[config.mk]
export PLATFORM = ihp-sg13g2
export DESIGN_NAME = matmul_index_sequencer_flat
export DESIGN_NICKNAME = d
export VERILOG_FILES = /design/src/rtl/matmul_index_sequencer_if.sv /design/src/rtl/matmul_index_sequencer.sv /design/src/flat_wrapper.sv
export SDC_FILE = /design/constraint.sdc
export NUM_CORES = 1
export LEC_CHECK = 0
export ABC_AREA = 1
export BUFFER_PORTS_ARGS = -buffer_cell sg13g2_buf_2
export CAP_MARGIN = 20
export CORE_ASPECT_RATIO = 1.1
export CORE_MARGIN = 18
export CORE_UTILIZATION = 45
export DETAILED_ROUTE_END_ITERATION = 7
export HOLD_SLACK_MARGIN = 0.15
export PLACE_DENSITY = 0.59
export SKIP_LAST_GASP = 1
export SLEW_MARGIN = 20
export SYNTH_ARGS = -nofsm -noshare
export SYNTH_HDL_FRONTEND = slang
export SYNTH_SLANG_ARGS = --single-unit
[constraint.sdc]
create_clock -name clk -period 6.6 [get_ports clk]
set_clock_uncertainty 0.1 [all_clocks]
set_input_delay 0.33 -clock clk [delete_from_list [all_inputs] [get_ports clk]]
set_output_delay 0.33 -clock clk [all_outputs]
set_load 0.005 [all_outputs]
[src/rtl/matmul_index_sequencer_if.sv]
// matmul_index_sequencer_if: job request and MAC-datapath control bundle for one core's index sequencer.
// master (the sequencer) takes start, the dimensions, core_id, num_cores and stall, and drives the
// indices, the A/B/C addresses, the mac_clear/mac_en/c_we strobes and busy/done. slave is the mirror view.
interface matmul_index_sequencer_if #(parameter int DW = 8, parameter int AW = 16);
  logic start;
  logic [DW-1:0] dim_m, dim_n, dim_p, core_id, num_cores;
  logic stall;
  logic [DW-1:0] idx_i, idx_j, idx_k;
  logic [AW-1:0] a_addr, b_addr, c_addr;
  logic mac_clear, mac_en, c_we, busy, done;
  modport master(
    input start, dim_m, dim_n, dim_p, core_id, num_cores, stall,
    output idx_i, idx_j, idx_k, a_addr, b_addr, c_addr, mac_clear, mac_en, c_we, busy, done
  );
  modport slave(
    output start, dim_m, dim_n, dim_p, core_id, num_cores, stall,
    input idx_i, idx_j, idx_k, a_addr, b_addr, c_addr, mac_clear, mac_en, c_we, busy, done
  );
endinterface

[src/rtl/matmul_index_sequencer.sv]
// matmul_index_sequencer: (i, j, k) loop controller and address generator for one core of the matrix multiplier.
// Ports: clk, reset (sync, active-high), bus (matmul_index_sequencer_if.master: job inputs, indices,
// A/B/C addresses, MAC strobes, busy/done). Rows core_id, core_id+stride, ... are handled by this core.
// Optional feature: define SEQ_STALL_EN to let stall freeze the sequence in CLEAR/MAC/WRITE;
// without it the stall input has no effect.
module matmul_index_sequencer #(parameter int DW = 8, parameter int AW = 16) (
  input logic clk,
  input logic reset,
  matmul_index_sequencer_if.master bus
);
  typedef enum logic [2:0] {IDLE, CLEAR, MAC, WRITE, DONE} state_t;
  state_t st, st_n;
  logic [DW-1:0] m, n, p, i, j, k, m_n, n_n, p_n, i_n, j_n, k_n, eff;
  logic [AW-1:0] row_a, row_c, step_a, step_c, a, b, c;
  logic [AW-1:0] row_a_n, row_c_n, step_a_n, step_c_n, a_n, b_n, c_n;
  logic clr_q, en_q, we_q, busy_q, done_q, hold, empty;
  // Shift-add scaling, used only once per job to seed the row bases and row strides;
  // every per-element step afterwards is a single add.
  function automatic logic [AW-1:0] scale(input logic [DW-1:0] x, input logic [DW-1:0] y);
    logic [AW-1:0] acc;
    acc = '0;
    for (int s = 0; s < DW; s++) acc = y[s] ? acc + (AW'(x) << s) : acc;
    return acc;
  endfunction
  assign eff = bus.num_cores == '0 ? DW'(1) : bus.num_cores;
  assign empty = bus.dim_m == '0 || bus.dim_n == '0 || bus.dim_p == '0 || bus.core_id >= bus.dim_m;
`ifdef SEQ_STALL_EN
  assign hold = bus.stall && (st == CLEAR || st == MAC || st == WRITE);
`else
  assign hold = 1'b0 & bus.stall;
`endif
  always_comb begin
    st_n = st;
    m_n = m;
    n_n = n;
    p_n = p;
    i_n = i;
    j_n = j;
    k_n = k;
    row_a_n = row_a;
    row_c_n = row_c;
    step_a_n = step_a;
    step_c_n = step_c;
    a_n = a;
    b_n = b;
    c_n = c;
    case (st)
      IDLE: if (bus.start) begin
        m_n = bus.dim_m;
        n_n = bus.dim_n;
        p_n = bus.dim_p;
        i_n = bus.core_id;
        j_n = '0;
        k_n = '0;
        row_a_n = scale(bus.core_id, bus.dim_p);
        row_c_n = scale(bus.core_id, bus.dim_n);
        step_a_n = scale(eff, bus.dim_p);
        step_c_n = scale(eff, bus.dim_n);
        a_n = row_a_n;
        b_n = '0;
        c_n = row_c_n;
        st_n = empty ? DONE : CLEAR;
      end
      CLEAR: begin
        k_n = '0;
        st_n = MAC;
      end
      MAC: if (k == p - 1'b1) st_n = WRITE;
      else begin
        k_n = k + 1'b1;
        a_n = a + 1'b1;
        b_n = b + AW'(n);
      end
      WRITE: begin
        k_n = '0;
        st_n = CLEAR;
        if (j < n - 1'b1) begin
          j_n = j + 1'b1;
          a_n = row_a;
          b_n = AW'(j_n);
          c_n = c + 1'b1;
        end else if ({1'b0, i} + {1'b0, eff_q()} < {1'b0, m}) begin
          i_n = i + eff_q();
          j_n = '0;
          row_a_n = row_a + step_a;
          row_c_n = row_c + step_c;
          a_n = row_a_n;
          b_n = '0;
          c_n = row_c_n;
        end else st_n = DONE;
      end
      DONE: st_n = IDLE;
      default: st_n = IDLE;
    endcase
  end
  logic [DW-1:0] stride;
  function automatic logic [DW-1:0] eff_q();
    return stride;
  endfunction
  always_ff @(posedge clk)
    if (reset) begin
      st <= IDLE;
      {m, n, p, stride, i, j, k} <= '0;
      {row_a, row_c, step_a, step_c, a, b, c} <= '0;
      {clr_q, en_q, we_q, busy_q, done_q} <= '0;
    end else if (!hold) begin
      st <= st_n;
      m <= m_n;
      n <= n_n;
      p <= p_n;
      stride <= (st == IDLE && bus.start) ? eff : stride;
      i <= i_n;
      j <= j_n;
      k <= k_n;
      row_a <= row_a_n;
      row_c <= row_c_n;
      step_a <= step_a_n;
      step_c <= step_c_n;
      a <= a_n;
      b <= b_n;
      c <= c_n;
      clr_q <= st_n == CLEAR;
      en_q <= st_n == MAC;
      we_q <= st_n == WRITE;
      busy_q <= st_n == CLEAR || st_n == MAC || st_n == WRITE;
      done_q <= st_n == DONE;
    end
  assign bus.idx_i = i;
  assign bus.idx_j = j;
  assign bus.idx_k = k;
  assign bus.a_addr = a;
  assign bus.b_addr = b;
  assign bus.c_addr = c;
  // A frozen cycle repeats the current step later, so its strobe must not fire now.
  assign bus.mac_clear = clr_q & ~hold;
  assign bus.mac_en = en_q & ~hold;
  assign bus.c_we = we_q & ~hold;
  assign bus.busy = busy_q;
  assign bus.done = done_q;
endmodule
[src/flat_wrapper.sv]
// flat-port wrapper written by rule: the top's interface ports become plain ports
module matmul_index_sequencer_flat 
#(parameter int DW = 8, parameter int AW = 16)
  (clk, reset, bus_start, bus_dim_m, bus_dim_n, bus_dim_p, bus_core_id, bus_num_cores, bus_stall, bus_idx_i, bus_idx_j, bus_idx_k, bus_a_addr, bus_b_addr, bus_c_addr, bus_mac_clear, bus_mac_en, bus_c_we, bus_busy, bus_done);
  matmul_index_sequencer_if #(.DW(DW), .AW(AW)) bus_i ();
  input logic clk;
  input logic reset;
  input wire logic [$bits(bus_i.start)-1:0] bus_start;
  input wire logic [$bits(bus_i.dim_m)-1:0] bus_dim_m;
  input wire logic [$bits(bus_i.dim_n)-1:0] bus_dim_n;
  input wire logic [$bits(bus_i.dim_p)-1:0] bus_dim_p;
  input wire logic [$bits(bus_i.core_id)-1:0] bus_core_id;
  input wire logic [$bits(bus_i.num_cores)-1:0] bus_num_cores;
  input wire logic [$bits(bus_i.stall)-1:0] bus_stall;
  output wire logic [$bits(bus_i.idx_i)-1:0] bus_idx_i;
  output wire logic [$bits(bus_i.idx_j)-1:0] bus_idx_j;
  output wire logic [$bits(bus_i.idx_k)-1:0] bus_idx_k;
  output wire logic [$bits(bus_i.a_addr)-1:0] bus_a_addr;
  output wire logic [$bits(bus_i.b_addr)-1:0] bus_b_addr;
  output wire logic [$bits(bus_i.c_addr)-1:0] bus_c_addr;
  output wire logic [$bits(bus_i.mac_clear)-1:0] bus_mac_clear;
  output wire logic [$bits(bus_i.mac_en)-1:0] bus_mac_en;
  output wire logic [$bits(bus_i.c_we)-1:0] bus_c_we;
  output wire logic [$bits(bus_i.busy)-1:0] bus_busy;
  output wire logic [$bits(bus_i.done)-1:0] bus_done;
  assign bus_i.start = bus_start;
  assign bus_i.dim_m = bus_dim_m;
  assign bus_i.dim_n = bus_dim_n;
  assign bus_i.dim_p = bus_dim_p;
  assign bus_i.core_id = bus_core_id;
  assign bus_i.num_cores = bus_num_cores;
  assign bus_i.stall = bus_stall;
  assign bus_idx_i = bus_i.idx_i;
  assign bus_idx_j = bus_i.idx_j;
  assign bus_idx_k = bus_i.idx_k;
  assign bus_a_addr = bus_i.a_addr;
  assign bus_b_addr = bus_i.b_addr;
  assign bus_c_addr = bus_i.c_addr;
  assign bus_mac_clear = bus_i.mac_clear;
  assign bus_mac_en = bus_i.mac_en;
  assign bus_c_we = bus_i.c_we;
  assign bus_busy = bus_i.busy;
  assign bus_done = bus_i.done;
  matmul_index_sequencer #(.DW(DW), .AW(AW)) u_core (.clk(clk), .reset(reset), .bus(bus_i));
endmodule
==> results.cfg <==
[worst_setup_path]
cp.required_ns = 6.67
end_kind = flop
rr_startpoint = u_core.bus.idx_i[1]
cp-startpoint = bus_dim_n[0]
critPathKind = in2reg
crit_end = u_core.step_c[15]
rr_worst_depth = 24
worstReg2RegEnd = u_core.bus.c_addr[3]
reg2reg_slack_ns = 2.80
crit_fanout = 8
critPathArrivalTime_ns = 5.06
cpMostUsedCell = nand2_2
crit_path_top_delay_cell = o21ai_1
critPathMaxStageDelay_ns = 0.23
start_kind = input pin

[timing]
tightest_slew_ns = 0.5292
drv_fanout = 1
rsz0062_at_grt = no
period_share_pct = 75.63
setup_viol = 0
clock.fmax_mhz = 200.3
finalHoldViolCount = 0
slew_headroom_pct = 78.90
fin_crit_ns = 4.992
slew_viol_final = 0
tns_ns = 0

[floorplanning]
rows = 85
ioPinCount = 121
die_w_um = 331.8
die_h_um = 361.3
die_area_um2 = 119900
core_um2 = 94850
initial_core_util_pct = 45.65
taps = 0

[logic_synthesis]
syn_avg_cell_area_um2 = 10.86
synth_cells = 3986
synthMuxAreaShare_pct = 0
synth_cell_types = 37
synthSimpleGateAreaFrac_pct = 44.00
netlist_area_um2 = 43300
ys_ff_latch = 175
synth_comb_area_leader = simple AND/OR/NAND/NOR gates
seq_area_frac_synth_pct = 19.80
synth_compound_area_share_pct = 15.97
synth_ff_type = dfrbpq_1
yosysWarnings = 1
synth_xor_area_share_pct = 5.900

[placed_design]
placed_area_um2 = 43570
numPortBuffers = 119
dp_cells = 4269
dp_hpwl_um = 88340
globalplace.congestion = 0.4866

[layout]
fillerInstances = 6205
syn_to_final_growth_pct = 6.030
final_core_utilization_pct = 48.40
fin_cells = 4335
final_common_cell = nand2_1
mostFrequentLayoutCells = nand2_1 (902), nand3_1 (551), inv_1 (386)
fin_area_um2 = 45910
nets = 4366
drive_gt1_share_pct = 12.36
n_antenna_cell = 0

[power_and_ir_drop]
power_density_nw_per_um2 = 105.0
ir_drop_mv = 2.403
swShare_pct = 32.42
internal_power_w = 0.003256
p_sw_w = 0.001564
combPwrFrac_pct = 34.4
p_leak_nw = 3208
pwr-share-seq_pct = 34.3
clkPwrFrac_pct = 31.3
power_w = 0.004823

[clocking]
clock_path_buffers = 3
path_clk_slew_ns = 0.02
htree_levels = 5
cts_buffers = 49
cts_tree = done
root_buffer = buf_16
clock_latency_ns = 0.30
clock_sinks = 175
ctsResizeCount = 0

[routing]
vias = 25430
viasPerCell = 5.867
wirelength_um = 104700
drt-pass1-iter-count = 5
drc = 0
first_iter_violations = 1516
wl_per_cell_um = 24.15
postRouteAntennaNets = 0

[run_status]
violations = max-fanout violations
status = finished, violations left

[grt]
grt_usage_pct = 11.24
grt_pass1_wl_um = 161400
antenna_found_initial = 0
grt_max_degree = 17
grt_pass1_vias = 24200
grt-ovfl-total = 0

[job]
drv_cap = 0

[hold_path]
min_path_type = in2reg
holdPathStages = 3
cell usage after synthesis (37+ instances only):
cell / count / area [um2]
buf_4: 55 / 798.3
nand2_1: 902 / 6546
buf_2: 42 / 381.0
inv_1: 371 / 2019
dfrbpq_1: 175 / 8573
nor2b_1: 54 / 489.9
nand2_2: 260 / 2830
nand2b_1: 80 / 725.8
buf_1: 98 / 711.2
a21oi_1: 345 / 3130
o21ai_1: 234 / 2123
a21oi_2: 44 / 638.7
nor2_1: 290 / 2105
xnor2_1: 114 / 1655
a221oi_1: 37 / 537.1
nor3_1: 50 / 453.6
nand3_1: 551 / 4999
buf_8: 53 / 1250
xor2_1: 62 / 899.9
worst max-delay path: cells and delay by family:
family / cells / cell delay (ns)
AO/OA/AOI/OAI: 9 / 1.34
XOR/XNOR: 4 / 0.51
buffers and inverters: 4 / 0.56
AND/OR/NAND/NOR: 28 / 2.31
power by group through the flow:
stage | Combinational (W) | Clock, W | Sequential (W)
after floorplan | 0.00135 | 0 | 0.00164
after global placement | 0.00163 | 0 | 0.00166
after detailed placement | 0.00165 | 0 | 0.00167
after CTS | 0.00165 | 0.00152 | 0.00166
after global routing | 0.00188 | 0.00157 | 0.00167
final | 0.00166 | 0.00151 | 0.00165
cell type report:
class / instances / area, um2 / area share, %
Inverter: 401 / 2273 / 4.952
Clock buffer: 49 / 2223 / 4.841
Sequential cell: 175 / 8573 / 18.67
Multi-Input combinational cell: 3143 / 28520 / 62.12
Clock inverter: 15 / 81.65 / 0.1778
Timing Repair Buffer: 377 / 2970 / 6.470
Tie cell: 175 / 1270 / 2.766
sequential cells by signal, summed over array words and instances (netlist names), 2 cells and up:
register           cells
u_core.stride          8
u_core.st              2
u_core.row_c          16
u_core.step_a         16
u_core.step_c         16
u_core.n               8
u_core.bus.idx_j       8
u_core.row_a          16
u_core.bus.c_addr     16
u_core.bus.b_addr     16
u_core.bus.idx_k       8
u_core.m               8
u_core.bus.idx_i       8
u_core.p               8
u_core.bus.a_addr     16
worst min path at each step:
stage                             from     endpoint  slack, ns
after floorplan            u_core.m[0]  u_core.m[0]       0.18
after global placement     u_core.p[5]  u_core.p[5]       0.19
after detailed placement   u_core.m[0]  u_core.m[0]       0.20
after CTS                 bus_dim_m[7]  u_core.m[7]       0.16
after global routing      bus_dim_m[4]  u_core.m[4]       0.16
final                     bus_dim_m[4]  u_core.m[4]       0.19
metal layers:
layer	vias to the layer above	routed length [um]	GRT usage (%)
Metal3	617	46460	17.93
Metal1	13510	-	-
Metal4	6	4321	0.09868
Metal5	-	50	0
Metal2	11300	53880	27.97
through the flow:
stage | hold slack [ns] | worst slack, ns
after floorplan | 0.1758 | 2.449
after global placement | 0.1939 | 1.429
after detailed placement | 0.1974 | 1.301
after CTS | 0.1588 | 1.621
after global routing | 0.1563 | 1.010
final | 0.1884 | 1.608
logic make-up (layout without fill, tap and decap cells):
| kind of cell | count (synthesis) | after routing |
|---|---|---|
| AND/OR/NAND/NOR | 2265 | 2265 |
| XOR/XNOR | 176 | 176 |
| flip-flops | 175 | 175 |
| AO/OA/AOI/OAI | 702 | 702 |
| other | 1 | 175 |
| buffers and inverters | 667 | 842 |
timing repair:
item / CTS / global route
hold endpoints to repair: 0 / 2
hold buffers: 0 / 2
setup buffers: 0 / 0
(Power assumes the default switching activity.)
